$ cat src/rtl/spi_fifo_tx.sv
`timescale 1ns/1ps
// SPI slave (mode 0) transmit engine: pops bytes from a FWFT FIFO and shifts them out MSB-first.
// Optional saturating underrun counter enabled with SPI_FIFO_TX_UNDERRUN_CNT_EN.
//
// state | meaning
// IDLE  | chip select high, waiting for CSn falling edge
// LOAD  | one cycle: fetch FIFO head (or FILL on empty) into the shift register
// SHIFT | serialising the byte, counting SCK rising edges
module spi_fifo_tx #(
  parameter logic [7:0] FILL = 8'hFF
) (
  input  logic       i_clk,
  input  logic       i_reset,
  input  logic       i_sck,
  input  logic       i_csn,
  input  logic       i_empty,
  input  logic [7:0] i_data,
  output logic       o_rd,
  output logic       o_miso,
  output logic       o_busy,
  output logic       o_underrun
`ifdef SPI_FIFO_TX_UNDERRUN_CNT_EN
  ,output logic [7:0] o_underrun_cnt
`endif
);

  typedef enum logic [1:0] {IDLE, LOAD, SHIFT} state_t;

  state_t     state_q, state_d;
  logic [2:0] sck_sync_q, sck_sync_d;
  logic [2:0] csn_sync_q, csn_sync_d;
  logic [7:0] shreg_q, shreg_d;
  logic [2:0] bit_cnt_q, bit_cnt_d;
  logic       byte_done_q, byte_done_d;

  logic sck_rise, sck_fall, cs_fall, cs_rise;
  logic load_go;

  // Stage [1] is the synchronised level, stage [2] its previous value.
  assign sck_rise = sck_sync_q[1] & ~sck_sync_q[2];
  assign sck_fall = ~sck_sync_q[1] & sck_sync_q[2];
  assign cs_fall  = ~csn_sync_q[1] & csn_sync_q[2];
  assign cs_rise  = csn_sync_q[1] & ~csn_sync_q[2];

  // A chip-select release in LOAD cancels the fetch entirely.
  assign load_go    = (state_q == LOAD) & ~cs_rise;
  assign o_rd       = load_go & ~i_empty;
  assign o_underrun = load_go & i_empty;
  assign o_miso     = shreg_q[7];
  assign o_busy     = (state_q != IDLE);

  always_comb begin
    state_d     = state_q;
    shreg_d     = shreg_q;
    bit_cnt_d   = bit_cnt_q;
    byte_done_d = byte_done_q;
    sck_sync_d  = {sck_sync_q[1:0], i_sck};
    csn_sync_d  = {csn_sync_q[1:0], i_csn};

    case (state_q)
      IDLE: begin
        if (cs_fall) state_d = LOAD;
      end
      LOAD: begin
        bit_cnt_d   = 3'd0;
        byte_done_d = 1'b0;
        if (cs_rise) begin
          state_d = IDLE;
        end else begin
          shreg_d = i_empty ? FILL : i_data;
          state_d = SHIFT;
        end
      end
      SHIFT: begin
        if (cs_rise) begin
          state_d     = IDLE;
          bit_cnt_d   = 3'd0;
          byte_done_d = 1'b0;
        end else if (sck_rise) begin
          bit_cnt_d = bit_cnt_q + 3'd1;
          if (bit_cnt_q == 3'd7) byte_done_d = 1'b1;
        end else if (sck_fall) begin
          if (byte_done_q) state_d = LOAD;
          else             shreg_d = {shreg_q[6:0], 1'b0};
        end
      end
      default: state_d = IDLE;
    endcase
  end

  always_ff @(posedge i_clk or posedge i_reset) begin
    if (i_reset) begin
      state_q     <= IDLE;
      sck_sync_q  <= 3'b000;
      csn_sync_q  <= 3'b111;
      shreg_q     <= FILL;
      bit_cnt_q   <= 3'd0;
      byte_done_q <= 1'b0;
    end else begin
      state_q     <= state_d;
      sck_sync_q  <= sck_sync_d;
      csn_sync_q  <= csn_sync_d;
      shreg_q     <= shreg_d;
      bit_cnt_q   <= bit_cnt_d;
      byte_done_q <= byte_done_d;
    end
  end

`ifdef SPI_FIFO_TX_UNDERRUN_CNT_EN
  logic [7:0] underrun_cnt_q, underrun_cnt_d;

  always_comb begin
    underrun_cnt_d = underrun_cnt_q;
    if (o_underrun && (underrun_cnt_q != 8'hFF)) underrun_cnt_d = underrun_cnt_q + 8'd1;
  end

  always_ff @(posedge i_clk or posedge i_reset) begin
    if (i_reset) underrun_cnt_q <= 8'd0;
    else         underrun_cnt_q <= underrun_cnt_d;
  end

  assign o_underrun_cnt = underrun_cnt_q;
`endif

endmodule

$ cat config.mk
export PLATFORM = ihp-sg13g2
export DESIGN_NAME = spi_fifo_tx
export DESIGN_NICKNAME = d
export VERILOG_FILES = /design/src/rtl/spi_fifo_tx.sv
export SDC_FILE = /design/constraint.sdc
export NUM_CORES = 1
export LEC_CHECK = 0
export ABC_AREA = 1
export BUFFER_PORTS_ARGS = -buffer_cell sg13g2_buf_2
export CAP_MARGIN = 20
export CELL_PAD_IN_SITES_DETAIL_PLACEMENT = 1
export CELL_PAD_IN_SITES_GLOBAL_PLACEMENT = 2
export CORE_AREA = 22 22 95 98
export CTS_BUF_LIST = sg13g2_buf_16
export CTS_CLUSTER_DIAMETER = 30
export DETAILED_ROUTE_END_ITERATION = 6
export DIE_AREA = 0 0 117 120
export PLACE_DENSITY = 0.76
export SETUP_SLACK_MARGIN = 0.02
export SLEW_MARGIN = 0
export SYNTH_ARGS = -nofsm -noshare
export SYNTH_HDL_FRONTEND = slang
export SYNTH_SLANG_ARGS = --single-unit
$ cat constraint.sdc
create_clock -name i_clk -period 0.9 [get_ports i_clk]
set_input_delay 0.045 -clock i_clk [delete_from_list [all_inputs] [get_ports i_clk]]
set_output_delay 0.045 -clock i_clk [all_outputs]
set_load 0.02 [all_outputs]
==> results of run 1 <==
-- sequential cells by signal, summed over array words and instances, names as in the netlist --
signal and flops:
state_q 2, byte_done_q 1, csn_sync_q 3, sck_sync_q 3, shreg_q 8, bit_cnt_q 3
-- cells in the final DEF (no fill, tap or decap) --
master,n
a21oi_1,13
a21oi_2,1
and3_1,1
buf_1,7
buf_16,5
buf_2,21
buf_4,1
buf_8,4
dfrbpq_1,16
dfrbpq_2,4
dlygate4sd3_1,1
inv_1,13
inv_4,2
nand2_1,13
nand2_2,13
nand2b_1,8
nand3_1,9
nor2_1,17
nor2_2,3
nor2b_1,1
nor3_1,1
nor3_2,1
o21ai_1,3
xnor2_1,1
-- timing repair --
action,in CTS,in global routing
endpoints found under the setup margin,11,15
cloned,0,0
hold buffers,1,0
endpoints found under the hold margin,1,0
pin swaps,0,12
gates resized for setup,4,19
setup buffers,0,6
-- cell type report --
class                   count  area (µm²)  area share (%)
flip-flops and latches     20         987            40.4
inverters                  15        92.5            3.79
repair buffers             34         367            15.0
multi-input cells          85         767            31.4
clock buffers               5         227            9.29
-- layer usage --
metal / GRT usage (%) / vias up / share of wire (%)
Metal5: 0 / - / 0
Metal4: 0 / 0 / 0.39
Metal3: 5.61 / 2 / 42
Metal2: 9.74 / 371 / 58
Metal1: - / 476 / -
-- final timing paths --
| path | startpoint | cells past startpoint | end |
|---|---|---|---|
| max | state_q[1] | 8 | shreg_q[7] |
| min | i_csn | 2 | csn_sync_q[0] |
| max reg2reg | state_q[1] | 8 | shreg_q[7] |
| min reg2reg | csn_sync_q[0] | 0 | csn_sync_q[1] |
| max in group asynchronous | i_reset | 3 | shreg_q[3] |
| min in group asynchronous | i_reset | 2 | sck_sync_q[0] |
-- cell families after synthesis --
group	count (synthesis)
buffers and inverters	17
DFF	20
and+or+nand+nor	67
xor gates and xnor gates	1
AOI/OAI and AO/OA	17
-- critical path: stages, from the launching register on --
cell and delay, ns:
dfrbpq_2 0.21, inv_4 0.03, nor2_2 0.08, buf_2 0.10
o21ai_1 0.08, nand2_2 0.08, buf_8 0.09, nand2_2 0.05
nand2_2 0.03
-- per-stage QoR --
| stage | instances | cell area, µm² | hold slack, ns | TNS, ns |
|---|---|---|---|---|
| finish | 159 | 2440 | 0.0194 | 0 |
| global route | 159 | 2440 | 0.0119 | -0.0651 |
| CTS | 153 | 2310 | 0.0130 | 0 |
| detailed placement | 147 | 2050 | 0.139 | -0.0206 |
| global placement | 147 | 2050 | 0.137 | 0 |
| floorplan | 122 | 1810 | 0.0772 | 0 |
-- report_power, final --
part           switching (µW)  internal (µW)
logic                     591            488
clock network             290            807
registers                 115           1550
==> metrics.yaml, run 1 <==
route.metal4.wl_um: 14
worst_pin_slew_ns: 0.256
p_total_uw: 3840
synth_compound_gate_area_share_pct: 8.51
wl_metal2_mm: 2.09
syn_area_per_cell_um2: 14.9
ys_types: 17
synth_top_cell_area_share_pct: 54.1
htree_levels: 2
cts_num_sinks: 20
min_period_over_period_pct: 96.3
root_buffer: "buf_16"
fmax_mhz: 1150
ant_nets: 0
metal3_length_mm: 1.51
route.detailed.drc: 0
drv_cap: 0
critPathRequiredTime_ns: 0.91
die-area_um2: 14000
portBuffers: 16
gp_congestion: 0.494
grt_pass1_wl_mm: 5.54
antenna_found_initial: 0
synth.most_common_cell: "nand2_1"
grt_usage_pct: 3.69
clkLatencyLatePin_ns: 0.13
cts_tree: "done"
critical_path.max_fanout: 5
drive_above_1_share_pct: 34.6
synthTopCellsByCount: "nand2_1 (21), dfrbpq_1 (20), nor2_1 (19), a21oi_1 (14), inv_1 (13)"
synthSimpleGateAreaFrac_pct: 30.3
synthMuxAreaShare_pct: 0
totalWireLength_mm: 3.61
drv_fanout: 0
synthCells: 122
cp-end-kind: "flop"
fin_ws_ns: 0.0337
syn-cell-area_um2: 1810
hold_viol_final: 0
hold_class: "input pin to flop"
clk_pin_slew_ns: 0.02
synth_seq_cells: 20
p_per_area_nw_per_um2: 1570
grt_max_degree: 9
startpoint_type: "flop"
p_leak_uw: 0.175
yosysTopAreaCell: "dfrbpq_1"
antenna_cells: 0
worst_ir_drop_vdd_mv: 16.8
dr.pass1.iters: 3
clock_path_buffers: 2
vias_per_cell: 5.34
yosysWarnings: 1
yosys-top-cells-area: "dfrbpq_1 (54%), nand2_1 (8.4%), nor2_1 (7.6%)"
numCtsBuffers: 5
status: "finished clean"
critPathKind: "flop to flop"
synth_comb_area_leader: "simple AND/OR/NAND/NOR gates"
overflow: 0
wire_per_inst_um: 22.7
dr.first_iter.drc_count: 33
utilization_pct: 46.9
dp_slack_ns: -0.0206
syn-num-nets: 135
yosysSeqAreaShare_pct: 54.1
setup_violations: 0
fin_crit_ns: 0.866
crit_arrival_ns: 0.88
rows: 19
io_pins: 17
relSlewSlack_pct: 89.8
fillers: 368
rsz0062_at_grt: "yes"
tap_cells: 0
place_hpwl_mm: 2.72
vias: 849
die_y_um: 120
finalMaxSlewViolations: 0
die_x_um: 117
final_nets: 174
fp.coreArea_um2: 5210
grt_pass1_vias: 898
fin_worst_skew_ns: 0.00214
synth_ff_type: "dfrbpq_1"
rrSetupSlack_ns: 0.03
start_util_pct: 34.8
area_delta_synth_final_pct: 34.6
synth_xor_area_share_pct: 0.801
Power figures use the tool's default switching activity.
==> run 2: changes to the inputs <==
Settings changed: CORE_AREA 22 22 95 98 to 22 22 93 96, CTS_BUF_LIST sg13g2_buf_16 to sg13g2_buf_8, DIE_AREA 0 0 117 120 to 0 0 115 118, PLACE_DENSITY 0.76 to 0.8.
==> metrics.yaml, run 2 (synthesis results as in run 1) <==
status: "finished clean"
r2r_start: "state_q[1]"
power_frac_seq_pct: 51.0
io_pins: 17
dp_slack_ns: -0.000784
multiInputGateArea_um2: 738
worst_ir_drop_vdd_mv: 14.0
overflow: 0
crit_arrival_ns: 0.88
hold_viol_final: 0
totalWireLength_mm: 3.40
critPathLaunch: "state_q[1]"
final_common_cell: "buf_2"
p_int_uw: 2380
drv_fanout: 0
gp_congestion: 0.485
root_buffer: "buf_8"
cts_num_sinks: 20
fmax_mhz: 1170
grt_pass1_vias: 937
tap_cells: 0
clock_path_buffers: 2
die_y_um: 118
grt_max_degree: 9
drive_above_1_share_pct: 28.7
ant_nets: 0
fillers: 353
min_period_over_period_pct: 94.8
r2r_end: "shreg_q[2]"
fin_crit_ns: 0.853
wire_per_inst_um: 21.6
largest_reg_flops: 8
power.switching_uw: 868
cts_tree: "done"
vias: 843
clk_pin_slew_ns: 0.03
power_frac_comb_pct: 29.7
final_nets: 172
critPathRequiredTime_ns: 0.92
dr.first_iter.drc_count: 34
whs_ns: 0.134
fin_ws_ns: 0.0468
route.detailed.drc: 0
final-seq-area_um2: 985
hold_class: "input pin to flop"
startpoint_type: "flop"
start_util_pct: 35.8
portBuffers: 16
area_delta_synth_final_pct: 24.9
drv_cap: 0
htree_levels: 2
dr.pass1.iters: 4
fin_worst_skew_ns: 0.00214
place_hpwl_mm: 2.69
layout_common_cells: "buf_2 (22), nand2_1 (20), nor2_1 (18)"
rows: 19
clkPwrFrac_pct: 19.4
setup_violations: 0
worst_pin_slew_ns: 0.148
rrSetupSlack_ns: 0.05
grt_pass1_wl_mm: 5.47
grt_usage_pct: 3.81
cp-endpoint: "shreg_q[2]"
antenna_found_initial: 0
p_per_area_nw_per_um2: 1430
switching_share_pct: 26.8
relSlewSlack_pct: 94.1
clkLatencyLatePin_ns: 0.14
die-area_um2: 13600
finalMaxSlewViolations: 0
rsz0062_at_grt: "yes"
fp.coreArea_um2: 5070
rr_worst_depth: 7
p_leak_uw: 0.175
cp-end-kind: "flop"
vias_per_cell: 5.37
critical_path.max_fanout: 7
die_x_um: 115
antenna_cells: 0
critPathKind: "flop to flop"
top_register: "shreg_q"
numCtsBuffers: 5
==> run 2: changes by cell type in the layout (fill, tap and decap cells not counted), moves of 2 or more <==
cell and change:
nand2_1 +7, buf_16 -5, nand2_2 -7, buf_1 -2
buf_8 +3
==> run 2: per-layer routing <==
metal	GRT usage (%)	wire length (µm)	vias to the layer above
Metal5	0	0	-
Metal4	0	34	0
Metal3	5.45	1320	6
Metal2	10.3	2040	362
Metal1	-	-	475
==> run 2: per-stage QoR <==
| step | util (%) | instance area [µm²] | total power (µW) | TNS [ns] | instances |
|---|---|---|---|---|---|
| CTS | 43.8 | 2220 | 3240 | 0 | 154 |
| finish | 44.7 | 2260 | 3240 | 0 | 157 |
| floorplan | - | 1810 | 2210 | 0 | 122 |
| global route | 44.7 | 2260 | 3440 | -0.185 | 157 |
| global placement | 40.5 | 2050 | 2510 | 0 | 146 |
| detailed placement | 40.5 | 2050 | 2560 | -0.000784 | 146 |
==> run 2: worst min-delay path by stage <==
stage          slack, ns  cells past startpoint      start             to
2_1_floorplan       0.08                      0      i_sck  sck_sync_q[0]
3_3_place_gp        0.14                      1      i_sck  sck_sync_q[0]
3_5_place_dp        0.14                      1      i_sck  sck_sync_q[0]
4_1_cts            0.006                      2      i_csn  csn_sync_q[0]
5_1_grt             0.16                      4  i_data[0]     shreg_q[0]
6_report            0.13                      4  i_data[0]     shreg_q[0]
==> run 2: cell type report <==
type	count	area share, %
clock buffers	5	5.21
inverters	15	4.09
multi-input cells	85	32.6
flip-flops and latches	20	43.5
repair buffers	32	14.6
==> run 2: critical path: stages (launching register included) <==
cell and delay, ns:
dfrbpq_2 0.21, inv_4 0.03, nor2_2 0.09, buf_2 0.10, o21ai_1 0.07, buf_2 0.13
nand3_1 0.06, nand2_1 0.05
==> run 2: power by group through the flow <==
stage | Clock [µW] | Combinational [µW] | Sequential [µW]
6_report | 628 | 962 | 1650
5_1_grt | 678 | 1080 | 1670
4_1_cts | 646 | 941 | 1650
3_5_place_dp | 0 | 905 | 1650
3_3_place_gp | 0 | 868 | 1640
2_1_floorplan | 0 | 581 | 1630
==> run 2: what timing repair did <==
item,CTS,global route
setup buffers,2,2
resized for setup,5,5
pin swaps,1,6
endpoints found under the hold margin,1,1
endpoints found under the setup margin,8,13
hold buffers,1,1
